$ cat config.mk
export PLATFORM = asap7
export DESIGN_NAME = router_node
export DESIGN_NICKNAME = d
export VERILOG_FILES = /design/src/rtl/noc_pkg.sv /design/src/rtl/router_fifo.sv /design/src/rtl/router_node.sv
export SDC_FILE = /design/constraint.sdc
export NUM_CORES = 1
export LEC_CHECK = 0
export BUFFER_PORTS_ARGS = -buffer_cell BUFx2_ASAP7_75t_R
export CORE_AREA = 1.5 1.5 25 25.2
export CORNER = WC
export CTS_CLUSTER_DIAMETER = 30
export CTS_CLUSTER_SIZE = 8
export DETAILED_ROUTE_END_ITERATION = 7
export DIE_AREA = 0 0 26.5 26.7
export PLACE_DENSITY = 0.79
export SLEW_MARGIN = 30
export SYNTH_ARGS = -nofsm -noshare
export SYNTH_HDL_FRONTEND = slang
export SYNTH_SLANG_ARGS = --single-unit
$ cat constraint.sdc
# times in ps, capacitances in fF
create_clock -name clk -period 1460 [get_ports clk]
set_input_delay 219 -clock clk [delete_from_list [all_inputs] [get_ports clk]]
set_output_delay 219 -clock clk [all_outputs]
set_load 3 [all_outputs]
$ cat src/rtl/noc_pkg.sv
// Shared types and helpers for the 2-D mesh router: flit layout, port indices,
// XY route selection and round-robin pick.
package noc_pkg;

  localparam int FLIT_DATA_W = 8;
  localparam int FLIT_X_W    = 2;
  localparam int FLIT_Y_W    = 2;
  localparam int NPORTS      = 5;

  localparam int P_L = 0;
  localparam int P_N = 1;
  localparam int P_S = 2;
  localparam int P_E = 3;
  localparam int P_W = 4;

  typedef struct packed {
    logic [FLIT_X_W-1:0]    dest_x;
    logic [FLIT_Y_W-1:0]    dest_y;
    logic [FLIT_DATA_W-1:0] data;
  } flit_t;

  // X is resolved before Y, so a flit never turns from a Y link back onto X.
  function automatic logic [2:0] xy_route(flit_t f, logic [FLIT_X_W-1:0] my_x,
                                          logic [FLIT_Y_W-1:0] my_y);
    logic [2:0] port;
    if (f.dest_x > my_x)      port = 3'(P_E);
    else if (f.dest_x < my_x) port = 3'(P_W);
    else if (f.dest_y > my_y) port = 3'(P_N);
    else if (f.dest_y < my_y) port = 3'(P_S);
    else                      port = 3'(P_L);
    return port;
  endfunction

  // Returns {found, index}; scanning backwards lets the first requester
  // at or after ptr overwrite any later one.
  function automatic logic [3:0] rr_pick(logic [NPORTS-1:0] req, logic [2:0] ptr);
    logic [3:0] res;
    int idx;
    res = '0;
    for (int k = NPORTS - 1; k >= 0; k--) begin
      idx = int'(ptr) + k;
      if (idx >= NPORTS) idx = idx - NPORTS;
      if (req[idx]) res = {1'b1, 3'(idx)};
    end
    return res;
  endfunction

endpackage

$ cat src/rtl/router_fifo.sv
// Per-input flit FIFO; full/empty come from the registered count only,
// so a full FIFO reports full even in a cycle where it pops.
module router_fifo
  import noc_pkg::*;
#(
  parameter int DEPTH = 4
) (
  input  logic                   clk,
  input  logic                   rst,
  input  logic                   push,
  input  flit_t                  wr_data,
  input  logic                   pop,
  output flit_t                  rd_data,
  output logic                   full,
  output logic                   empty,
  output logic [$clog2(DEPTH):0] count
);

  localparam int AW = $clog2(DEPTH);
  localparam logic [AW:0] DEPTH_C = (AW + 1)'(DEPTH);

  flit_t         mem [DEPTH];
  logic [AW-1:0] wr_ptr;
  logic [AW-1:0] rd_ptr;
  logic          do_push;
  logic          do_pop;

  assign full    = (count == DEPTH_C);
  assign empty   = (count == '0);
  assign do_push = push & ~full;
  assign do_pop  = pop & ~empty;
  assign rd_data = mem[rd_ptr];

  always_ff @(posedge clk) begin
    if (do_push) mem[wr_ptr] <= wr_data;
  end

  // DEPTH is a power of two, so the pointers wrap naturally.
  always_ff @(posedge clk or posedge rst) begin
    if (rst) begin
      wr_ptr <= '0;
      rd_ptr <= '0;
      count  <= '0;
    end else begin
      if (do_push) wr_ptr <= wr_ptr + 1'b1;
      if (do_pop)  rd_ptr <= rd_ptr + 1'b1;
      count <= count + {{AW{1'b0}}, do_push} - {{AW{1'b0}}, do_pop};
    end
  end

endmodule

$ cat src/rtl/router_node.sv
// Five-port XY mesh router: per-input FIFOs, per-output round-robin arbiter
// and a registered output stage with valid/ready backpressure.
module router_node
  import noc_pkg::*;
#(
  parameter int DATA_W = 8,
  parameter int X_W    = 2,
  parameter int Y_W    = 2,
  parameter int DEPTH  = 4,
  parameter int MY_X   = 0,
  parameter int MY_Y   = 0
) (
  input  logic              clk,
  input  logic              rst,
  input  flit_t             in_flit   [NPORTS],
  input  logic [NPORTS-1:0] in_valid,
  output logic [NPORTS-1:0] in_ready,
  output flit_t             out_flit  [NPORTS],
  output logic [NPORTS-1:0] out_valid,
  input  logic [NPORTS-1:0] out_ready
);

  localparam int FW = X_W + Y_W + DATA_W;
  localparam int CW = $clog2(DEPTH) + 1;
  localparam logic [X_W-1:0] MY_XC = X_W'(MY_X);
  localparam logic [Y_W-1:0] MY_YC = Y_W'(MY_Y);

  flit_t             head       [NPORTS];
  logic [NPORTS-1:0] fifo_full;
  logic [NPORTS-1:0] fifo_empty;
  logic [NPORTS-1:0] pop;
  logic [CW-1:0]     fifo_count [NPORTS];
  logic [2:0]        dest       [NPORTS];
  logic [NPORTS-1:0] req        [NPORTS];
  logic [3:0]        pick       [NPORTS];
  logic [NPORTS-1:0] gnt_v;
  logic [2:0]        rr         [NPORTS];
  logic [FW-1:0]     out_q      [NPORTS];
  logic              out_v      [NPORTS];

  for (genvar p = 0; p < NPORTS; p++) begin : g_in
    router_fifo #(.DEPTH(DEPTH)) u_fifo (
      .clk     (clk),
      .rst     (rst),
      .push    (in_valid[p] & in_ready[p]),
      .wr_data (in_flit[p]),
      .pop     (pop[p]),
      .rd_data (head[p]),
      .full    (fifo_full[p]),
      .empty   (fifo_empty[p]),
      .count   (fifo_count[p])
    );

    assign in_ready[p] = ~fifo_full[p];
    assign dest[p]     = xy_route(head[p], MY_XC, MY_YC);

    a_count_bound: assert property (@(posedge clk) disable iff (rst)
      fifo_count[p] <= CW'(DEPTH));
  end

  always_comb begin
    for (int o = 0; o < NPORTS; o++) begin
      req[o] = '0;
      for (int p = 0; p < NPORTS; p++) begin
        req[o][p] = ~fifo_empty[p] & (dest[p] == 3'(o));
      end
    end
  end

  // Each input requests one output only, so OR-ing the grants never double-pops.
  always_comb begin
    pop = '0;
    for (int o = 0; o < NPORTS; o++) begin
      if (gnt_v[o]) pop[pick[o][2:0]] = 1'b1;
    end
  end

  for (genvar o = 0; o < NPORTS; o++) begin : g_out
    assign pick[o]      = rr_pick(req[o], rr[o]);
    assign gnt_v[o]     = pick[o][3] & (~out_v[o] | out_ready[o]);
    assign out_flit[o]  = out_q[o];
    assign out_valid[o] = out_v[o];

    always_ff @(posedge clk or posedge rst) begin
      if (rst) begin
        out_q[o] <= '0;
        out_v[o] <= 1'b0;
        rr[o]    <= '0;
      end else if (gnt_v[o]) begin
        out_q[o] <= head[pick[o][2:0]];
        out_v[o] <= 1'b1;
        rr[o]    <= (pick[o][2:0] == 3'(NPORTS - 1)) ? 3'd0 : pick[o][2:0] + 3'd1;
      end else if (out_ready[o]) begin
        out_v[o] <= 1'b0;
      end
    end
  end

endmodule

-- Yosys cells after proc, flatten, opt, wreduce, memory -nomap -nowiden
Memory sizes are Yosys's and may differ from the RTL's.
Index checks and enable logic that the tools add are counted.
- flip-flop bits (word level): 115
- bits in writable memories: 240
- input bits: 72
- output and inout bits: 70
- logic and storage cells: 494
- memories kept: 5
- $add $sub $neg: 70
- order comparisons: 75
- equality and inequality tests: 30
- muxes and demuxes: 190
- bitwise operators: 74
- reductions and logical operators: 20
- memories (name ; words ; bits a word ; read ports ; clocked after Yosys merged registers in ; write ports ; line ; text):
    g_in[0].u_fifo.mem ; 4 ; 12 ; 1 ; 0 ; 1 ; router_fifo.sv:22 ; flit_t mem [DEPTH];
    g_in[1].u_fifo.mem ; 4 ; 12 ; 1 ; 0 ; 1 ; router_fifo.sv:22 ;
    g_in[2].u_fifo.mem ; 4 ; 12 ; 1 ; 0 ; 1 ; router_fifo.sv:22 ;
    g_in[3].u_fifo.mem ; 4 ; 12 ; 1 ; 0 ; 1 ; router_fifo.sv:22 ;
    g_in[4].u_fifo.mem ; 4 ; 12 ; 1 ; 0 ; 1 ; router_fifo.sv:22 ;
- operators by type and width (cell ; number):
    $lt 32x5->1 const B ; 25
    $mux 32 ; 25
    $bmux 12 s3 ; 5
    $mux 12 ; 10
    $mux 4 ; 25
    $sub 4x3->5 const B ; 20
    $ge 4x3->1 const B ; 20
    $mux 1 ; 80
    $bmux 1 s3 ; 25
    $and 1x1->1 ; 45
    $eq 3x3->1 const B ; 15
    $add 3x2->4 const B ; 10
    $eq 3x2->1 const B ; 10
    $logic_not 3->1 ; 10
    $mux 5 ; 5
    $add 2x1->2 const B ; 10
    $add 3x1->4 const B ; 5
    $add 3x3->4 const B ; 5
    $ge 4x4->1 const B ; 5
    $gt 2x1->1 const B ; 10
    $lt 3x4->1 const B ; 5
    $not 3->4 ; 5
    $or 5x5->5 ; 4
    $sub 3x3->4 const B ; 5
    13 further kinds ; 75

-- Longest topological paths before layout
Gate-level depths: netlist of the first run.
An unclocked memory read counts as a cell.
- depth in word-level cells: 29
- depth in mapped cells: 21
- mapped depth without buffers: 16

-- Cells and area by module
From an unflattened synthesis of the first run, not the netlist that was laid out.
- cells, all modules: 2285
- area, all modules: 286.862 um2
- modules (own cells, without submodules) (module ; instances ; cells an instance ; area an instance (um2) ; seq. area each (um2)):
    router_fifo ; 5 ; 296 ; 38.462 ; 16.650
    router_node ; 1 ; 805 ; 94.551 ; 18.196

-- Worst setup path before layout of the first run
OpenSTA, ideal clock, no wires.
- kind: reg2reg
- from: reg g_in[0].u_fifo.rd_ptr[1]
- to: reg g_in[3].u_fifo.count[2]
- library setup time: 34.2 ps
- arrival time: 968.3 ps
- data required time: 1425.8 ps
- slack: 457.5 ps
- cell stages (with the launch flop): 19
- path buffers: 2
- period minus slack after synthesis: 1002.5 ps
- cell sequence: DFFASRHQNx1 BUFx3 INVx1 BUFx3 AO211x2 AND4x1 NOR2x1 AO22x1 OR3x1 OR5x1 OA21x2 AND2x2 OA21x2 AOI211x1 XNOR2x2 OR2x2 FAx1 XNOR2x2 XNOR2x2
- longest elaborated chain between the ends: 29
- elaborated cells on any way between the ends: 156
- classes of those cells: 1 x add/sub; 12 x order compare; 4 x eq/ne; 117 x mux; 15 x bitwise; 6 x reduce/logical; 1 x memory
- RTL lines (item ; line ; text):
    from (decl) ; router_fifo.sv:24 ; logic [AW-1:0] rd_ptr;
    from (signal assigned) ; router_fifo.sv:46 ; if (do_pop) rd_ptr <= rd_ptr + 1'b1;
    $mem_v2 4x12 (*) ; - ;
    $gt 2x1->1 ; noc_pkg.sv:28 ; else if (f.dest_y > my_y) port = 3'(P_N);
    $mux 1 ; noc_pkg.sv:28 ;
    $mux 3 (*) ; noc_pkg.sv:26 ; if (f.dest_x > my_x) port = 3'(P_E);
    $logic_not 3->1 ; router_node.sv:65 ; req[o][p] = ~fifo_empty[p] & (dest[p] == 3'(o));
    $and 1x1->1 ; router_node.sv:65 ;
    $bmux 1 s3 ; noc_pkg.sv:43 ; if (req[idx]) res = {1'b1, 3'(idx)};
    $mux 1 (not written as such) (2 in a row) ; noc_pkg.sv:43 ;
    (+12 left out) ; - ;
    $or 5x5->5 (no line) ; - ;
    $mux 5 ; router_node.sv:74 ; if (gnt_v[o]) pop[pick[o][2:0]] = 1'b1;
    $or 5x5->5 (no line) ; - ;
    $mux 5 ; router_node.sv:74 ;
    $or 5x5->5 (no line) ; - ;
    $mux 5 (*) ; router_node.sv:74 ;
    $and 1x1->1 (*) ; router_fifo.sv:31 ; assign do_pop = pop & ~empty;
    $sub 3x1->3 (*) ; router_fifo.sv:47 ; count <= count + {{AW{1'b0}}, do_push} - {{AW{1'b0}}, do_pop};
    to (signal assigned) ; router_fifo.sv:47 ;
    to (decl) ; router_fifo.sv:16 ; output logic [$clog2(DEPTH):0] count
Every way passes the cells marked *; elsewhere a longest branch is shown, timed or not. The select of a mux whose other input is x is not followed.
A chain may end at the register's enable or synchronous reset.

-- Final worst setup path of the first run
- from: reg g_in[3].u_fifo.rd_ptr[1]
- to: reg g_in[2].u_fifo.count[2]
- longest elaborated chain between the ends: 29
- elaborated cells on any way between the ends: 156
- classes of those cells: 1 x add/sub; 12 x order compare; 4 x eq/ne; 117 x mux; 15 x bitwise; 6 x reduce/logical; 1 x memory
- RTL lines (item ; line):
    from (decl) ; router_fifo.sv:24
    from (signal assigned) ; router_fifo.sv:46
    $mem_v2 4x12 (*) ; -
    $gt 2x1->1 ; noc_pkg.sv:28
    $mux 1 ; noc_pkg.sv:28
    $mux 2 (*) ; noc_pkg.sv:26
    $logic_not 3->1 ; router_node.sv:65
    $and 1x1->1 ; router_node.sv:65
    $bmux 1 s3 ; noc_pkg.sv:43
    $mux 1 (not written as such) (2 in a row) ; noc_pkg.sv:43
    (+12 left out) ; -
    $or 5x5->5 (no line) ; -
    $mux 5 ; router_node.sv:74
    $or 5x5->5 (no line) ; -
    $mux 5 ; router_node.sv:74
    $or 5x5->5 (no line) ; -
    $mux 5 (*) ; router_node.sv:74
    $and 1x1->1 (*) ; router_fifo.sv:31
    $sub 3x1->3 (*) ; router_fifo.sv:47
    to (signal assigned) ; router_fifo.sv:47
    to (decl) ; router_fifo.sv:16
Marked as above.

==> results of run 1 <==
-- critical path: stages (launching register included) --
cell         delay [ps]
DFFASRHQNx1         164
INVx2               141
AOI211x1             73
OR5x1               113
OA33x2               76
AO22x1               48
OR2x2                51
OA21x2               42
AO21x1               43
NOR2x1               82
NOR2x1               95
AO221x1              90
XOR2x2               73
NOR2x1               23
FAx1                 40
XNOR2x2              65
XNOR2x2              44
-- routing by layer --
| layer | up-vias | wire, µm | global-route usage |
|---|---|---|---|
| M1 | 7479 | - | - |
| M2 | 10760 | 2171 | 0.2371 |
| M3 | 1500 | 2917 | 0.2039 |
| M4 | 205 | 786 | 0.02747 |
| M5 | 4 | 219 | 0.02790 |
| M6 | 2 | 0 | 0 |
| M7 | - | 2 | 0 |
-- synthesized netlist by cell type, drive strengths merged (2+ instances only) --
library cell  number  area share
AOI21             22      0.0094
AND3              58       0.019
FA                 4      0.0030
AOI22              3      0.0016
OA22               3      0.0016
NAND3              2      0.0012
OR5               12      0.0051
OA21              35       0.013
AOI211            28       0.018
AO33               2      0.0011
XNOR2             43       0.025
AND4              16      0.0060
NOR3               3      0.0018
AND5               6      0.0026
INV              147       0.024
NOR2             303       0.097
DFFASRHQN         83        0.12
OAI21             39       0.017
AND2             102       0.033
OR3               45       0.014
OA33               5      0.0027
OA211             87       0.037
AO222              3      0.0019
AO211             23       0.020
DFFHQN           240        0.26
OR2               72       0.023
AOI221             4      0.0030
OR4               22      0.0082
NAND2            126       0.041
AO32              20      0.0085
BUF              168       0.048
OAI22             14      0.0075
XOR2               3      0.0018
AO221             22       0.012
AO21             358        0.11
AO22               6      0.0029
OA31               3      0.0024
-- worst min path at each step --
| stage | start | end | cells after the start |
|---|---|---|---|
| global placement | out_flit[58]$_DFFE_PP0P_ | out_flit[58]$_DFFE_PP0P_ | 2 |
| floorplan | g_in[1].u_fifo.mem[3][4]$_DFFE_PP_ | g_in[1].u_fifo.mem[3][4]$_DFFE_PP_ | 2 |
| detailed placement | out_flit[59]$_DFFE_PP0P_ | out_flit[59]$_DFFE_PP0P_ | 2 |
| CTS | out_flit[59]$_DFFE_PP0P_ | out_flit[59]$_DFFE_PP0P_ | 2 |
| global route | out_flit[59]$_DFFE_PP0P_ | out_flit[59]$_DFFE_PP0P_ | 2 |
| finish | out_flit[56]$_DFFE_PP0P_ | out_flit[56]$_DFFE_PP0P_ | 2 |
-- cell type report --
class / count / area (µm²)
fillers: 2613 / 252.2
multi-input cells: 1495 / 151.9
flip-flops and latches: 323 / 101.4
clock buffers: 70 / 16.39
repair buffers: 157 / 11.97
inverters: 147 / 6.605
well taps: 174 / 5.074
tie cells: 109 / 4.768
clock inverters: 1 / 0.1458
-- cells by family after synthesis --
group / Yosys count
adder cells (fa/ha/maj): 4
XOR/XNOR: 46
AO/OA/AOI/OAI: 678
AND/OR/NAND/NOR: 767
flip-flops: 323
other: 2
buffers and inverters: 315
-- sequential cells by signal, indices dropped and copies added (netlist names) --
signal and cells:
g_in.u_fifo.mem 240, out_flit 36, g_in.u_fifo.wr_ptr 10, out_valid 3, rr 9, g_in.u_fifo.rd_ptr 10, g_in.u_fifo.count 15
-- through the flow --
| step | util | area [µm²] |
|---|---|---|
| 6_report | 0.5419 | 298.3 |
| 2_1_floorplan | - | 277.7 |
| 3_3_place_gp | 0.5091 | 280.3 |
| 4_1_cts | 0.5415 | 298.1 |
| 5_1_grt | 0.5419 | 298.3 |
| 3_5_place_dp | 0.5115 | 281.6 |
==> metrics.md, run 1 <==
| Metric | Value |
|---|---|
| Status | finished, final reports clean |
| Async SR Flop Fraction | 0.2570 |
| DR vias | 19950 |
| Classification of the worst setup path | reg2reg |
| Largest net degree at the start of global routing | 48 |
| Core ar. | 550.5 µm² |
| Startpoint Class | register |
| Hold WS | 100.2 ps |
| Setup slack, reg-to-reg | 145 ps |
| Post-Route Setup TNS | 0 ps |
| Synth-to-layout area growth | 9.253% |
| Hold buffer count at CTS | 0 |
| Post-synthesis adder-cell area fraction | 0.002990 |
| FF-to-FF End | g_in[2].u_fifo.count[2]$_DFF_PP0_ |
| Commonest non-fill, non-tap cells in the layout | AO21x1, NOR2x1, DFFHQNx1, BUFx2, INVx1 |
| Vias in the first global route | 17890 |
| Top FF cell, synth | DFFHQNx1 |
| Num CTS Buffers | 46 |
| Dpl hpwl | between 4000 and 5000 µm |
| Chip height | 26.70 µm |
| Avg WL per Cell | 2.463 µm |
| Yosys reg bits | 323 |
| Cell row count | 87 |
| Worst setup path start | g_in[3].u_fifo.rd_ptr[1]$_DFFE_PP0P_ |
| RR Startpoint | g_in[3].u_fifo.rd_ptr[1]$_DFFE_PP0P_ |
| Clk root buf | BUFx8 |
| Average cell area after synthesis | 0.1279 µm² |
| Slew headroom | 0.3426 |
| Post-synthesis simple-gate area fraction | 0.2517 |
| First-pass GRT wire length | 9386 µm |
| Seq/Total Area, Yosys | 0.3715 |
| Setup WS pre-CTS | 182.6 ps |
| Xor/xnor cell area share of the yosys netlist | 0.02723 |
| Mapped Area | approximately 270 µm² |
| Resized Gates After CTS | 0 |
| Tmin final | ~1300 ps |
| Routability cong. | 0.6350 |
| Inst Count DP | about 2400 |
| Ports | ~140 |
| CTS tree | built |
| Total Routing Usage GR | 0.1019 |
| Antenna-violating nets left | 0 |
| CP Data Required Time | 1554 ps |
| Worst-Skew Late Latency | 138 ps |
| Nets | 2355 |
| Tcrit/Tclk final | 0.9009 |
| Critical Path AT | 1409 ps |
| H-tree Lvls | 2 |
| Number of port buffers | 113 |
| Clk sinks | 323 |
| Unrepaired setup endpoints after global routing | false |
| Fin. Hold Viols | 0 |
| Layout cell share with drive strength beyond 1 | 0.2698 |
| Worst slew pin tran | 210.4 ps |
| Gr ovfl total | 0 |
| CP Capture Type | register |
| Commonest non-fill, non-tap cell in the layout | AO21x1 |
| Post-detailed-route DRC marker count | 0 |
| Die area | 707.6 µm² |
| Max clock buf depth | 3 |
| WL final | approximately 6100 µm |
| First-pass DRT Iterations | 4 |
| Final non-filler cell total | 2476 |
| Synth Warn # | 1 |
| Hold crit path type | reg2reg |
| Max Freq | roughly 760 MHz |
| Clock transition at path regs | 16 ps |
| Vias per inst | 8.057 |
| Compound-Gate Fraction of Synth Area | 0.2744 |
| CP Max Fanout | 24 |
| Synthesized netlist cell count | 2135 |
| DIE WIDTH | 26.50 µm |
| FF-to-FF path depth | 16 |
| Max-Cap Viols | 0 |
| Setup Fix Bufs, Post-CTS | 0 |
| Worst Clk Skew | 15.19 ps |
| Library cells used by synthesis | 50 |
| Largest family of logic cells by synthesized area | compound AO/OA/AOI/OAI gates |
| Initial core utilization | 0.4960 |
| Max Slew Vio Count | 0 |
| Endpoints failing setup | 0 |
| Detailed Route Iter0 Violations | 434 |
| Antenna diode count | 0 |
| Setup ws final | 144.6 ps |
| Worst setup endpoint | g_in[2].u_fifo.count[2]$_DFF_PP0_ |
Power of run 1 is not shown: default switching activity piles up to over one toggle a cycle in this logic, so the estimate is an artifact.
==> run 2, diff against run 1 <==
--- a/config.mk
+++ b/config.mk
@@ -6,13 +6,13 @@
 export NUM_CORES = 1
 export LEC_CHECK = 0
 export BUFFER_PORTS_ARGS = -buffer_cell BUFx2_ASAP7_75t_R
-export CORE_AREA = 1.5 1.5 25 25.2
+export CORE_AREA = 1.5 1.5 23 23.2
 export CORNER = WC
 export CTS_CLUSTER_DIAMETER = 30
 export CTS_CLUSTER_SIZE = 8
 export DETAILED_ROUTE_END_ITERATION = 7
-export DIE_AREA = 0 0 26.5 26.7
-export PLACE_DENSITY = 0.79
+export DIE_AREA = 0 0 24.5 24.7
+export PLACE_DENSITY = 0.9
 export SLEW_MARGIN = 30
 export SYNTH_ARGS = -nofsm -noshare
 export SYNTH_HDL_FRONTEND = slang
==> metrics.md, run 2 (synthesis gave the netlist of run 1 again) <==
| Metric | Value |
|---|---|
| Unrepaired setup endpoints after global routing | false |
| DIE WIDTH | 24.50 µm (-7.5%) |
| Setup Fix Bufs, Post-CTS | 0 (unchanged) |
| Critical Path AT | 1391 ps (-18 ps) |
| WL final | 6088 µm (-0.16%) |
| Max clock buf depth | 3 (unchanged) |
| Register name with the most flops | g_in.u_fifo.mem |
| Worst-Skew Late Latency | 141 ps (+3 ps) |
| Worst slew pin tran | 220.7 ps (+10.37 ps) |
| Max Slew Vio Count | 0 (unchanged) |
| Initial core utilization | 0.5971 (+0.1011) |
| Dpl cell area | 280.2 µm² (-0.49%) |
| Commonest non-fill, non-tap cell in the layout | AO21x1 |
| Vias in the first global route | 18150 (+1.4%) |
| Max Freq | 773.8 MHz (+1.8%) |
| H-tree Lvls | 2 (unchanged) |
| Status | finished, final reports clean |
| Worst Clk Skew | 16.41 ps (+1.222 ps) |
| Clk root buf | BUFx8 |
| Dpl hpwl | 4404 µm (-1.0%) |
| Avg WL per Cell | 2.487 µm (+0.98%) |
| Setup ws final | 167.6 ps (+22.98 ps) |
| CP Data Required Time | 1558 ps (+5 ps) |
| Hold crit path type | reg2reg |
| Hold depth | 2 (unchanged) |
| Tmin final | 1292 ps (-22.98 ps) |
| Routability cong. | 0.6285 (-1.0%) |
| Die area | 605.2 µm² (-14%) |
| Number of flip-flops in the largest register | 240 (unchanged) |
| CP Capture Type | register |
| Resized Gates After CTS | 0 (unchanged) |
| Fin area | 297.5 µm² (-0.26%) |
| Post-detailed-route DRC marker count | 0 (unchanged) |
| Startpoint Class | register |
| Tcrit/Tclk final | 0.8852 (-0.01574) |
| FF-to-FF path depth | 16 (unchanged) |
| Hold wc startpoint | out_flit[58]$_DFFE_PP0P_ |
| First-pass GRT wire length | 9393 µm (about the same) |
| Slew headroom | 0.3102 (-0.03242) |
| Commonest non-fill, non-tap cells in the layout | AO21x1, NOR2x1, DFFHQNx1, BUFx2, INVx1 |
| Nets | 2347 (-0.34%) |
| Classification of the worst setup path | reg2reg |
| Worst Hold Path EP | out_flit[58]$_DFFE_PP0P_ |
| CTS tree | built |
| DR vias | 19950 (-0.010%) |
| CP Max Fanout | 24 (unchanged) |
| Layout cell share with drive strength beyond 1 | 0.2655 (-0.004263) |
| Largest net degree at the start of global routing | 55 (+15%) |
| RR Startpoint | g_in[3].u_fifo.rd_ptr[1]$_DFFE_PP0P_ |
| Setup WS pre-CTS | 199.4 ps (+16.82 ps) |
| Clock transition at path regs | 16 ps (about the same) |
| Post-Route Setup TNS | 0 ps (unchanged) |
| First-pass DRT Iterations | 4 (unchanged) |
| Endpoints failing setup | 0 (unchanged) |
| Cell row count | 79 (-9.2%) |
| Max-Cap Viols | 0 (unchanged) |
| Vias per inst | 8.149 (+1.1%) |
| FF-to-FF End | g_in[0].u_fifo.count[2]$_DFF_PP0_ |
| Number of port buffers | 113 (unchanged) |
| Gr ovfl total | 0 (unchanged) |
| Total Routing Usage GR | 0.1179 (+0.01610) |
| Fin. Hold Viols | 0 (unchanged) |
| Hold buffer count at CTS | 0 (unchanged) |
| Chip height | 24.70 µm (-7.5%) |
| Core ar. | 457.3 µm² (-17%) |
| Clk sinks | 323 (unchanged) |
| Antenna diode count | 0 (unchanged) |
| Ports | 142 (unchanged) |
| Detailed Route Iter0 Violations | 618 (+42%) |
| Num CTS Buffers | 46 (unchanged) |
| Setup slack, reg-to-reg | 168 ps (+23 ps) |
| Synth-to-layout area growth | 8.965% |
| Antenna-violating nets left | 0 (unchanged) |
==> run 2: changes by cell type in the layout (fill, tap and decap cells not counted) <==
cell        previous run  this run
BUFx10                 0         1
BUFx2                163       156
CKINVDCx11             0         2
BUFx3                 10         3
INVx1                138       139
INVx2                  7         6
INVx8                  1         0
==> run 2: worst max-delay path, cell delays in order (launching register included) <==
cell and delay (ps):
DFFASRHQNx1 157, INVx2 135, AOI211x1 57, OR4x1 117, AND3x1 47, OA21x2 38
OR3x1 67, AO221x1 57, AOI221x1 98, NOR2x1 109, AO33x2 100, AOI21x1 35
XNOR2x2 54, NOR2x1 23, FAx1 39, XNOR2x2 65, XNOR2x2 43
==> run 2: how the worst max path moves through the flow <==
stage                                          from                                end
2_1_floorplan  g_in[0].u_fifo.rd_ptr[1]$_DFFE_PP0P_  g_in[3].u_fifo.count[2]$_DFF_PP0_
5_1_grt        g_in[3].u_fifo.rd_ptr[1]$_DFFE_PP0P_  g_in[0].u_fifo.count[2]$_DFF_PP0_
3_5_place_dp   g_in[3].u_fifo.rd_ptr[1]$_DFFE_PP0P_  g_in[0].u_fifo.count[2]$_DFF_PP0_
6_report       g_in[3].u_fifo.rd_ptr[1]$_DFFE_PP0P_  g_in[0].u_fifo.count[2]$_DFF_PP0_
3_3_place_gp   g_in[3].u_fifo.rd_ptr[1]$_DFFE_PP0P_  g_in[0].u_fifo.count[2]$_DFF_PP0_
4_1_cts        g_in[3].u_fifo.rd_ptr[1]$_DFFE_PP0P_  g_in[0].u_fifo.count[2]$_DFF_PP0_
==> run 2: stage by stage <==
| stage | hold slack [ps] | utilization | instances |
|---|---|---|---|
| final | 100.9 | 0.6507 | 2448 |
| after detailed placement | 100.5 | 0.6128 | 2377 |
| after global placement | 100.2 | 0.6114 | 2372 |
| after CTS | 101.0 | 0.6495 | 2444 |
| after floorplan | 98.42 | - | 2242 |
| after global routing | 103.5 | 0.6507 | 2448 |
==> run 2: per-layer routing <==
metal	routed length, µm	GRT usage
M2	1888	0.2590
M3	2945	0.2354
M4	988	0.04796
M5	266	0.03625
M6	0	0
M7	0	0
==> run 2: final cells by class <==
class                   instances  area, µm²
fillers                      2082      159.7
inverters                     147      6.590
tie cells                     109      4.768
clock buffers                  65      16.02
flip-flops and latches        323      101.4
clock inverters                 2     0.7582
repair buffers                149      11.42
well taps                     158      4.607
multi-input cells            1495      151.9
Power of run 2 is left out for the same reason.
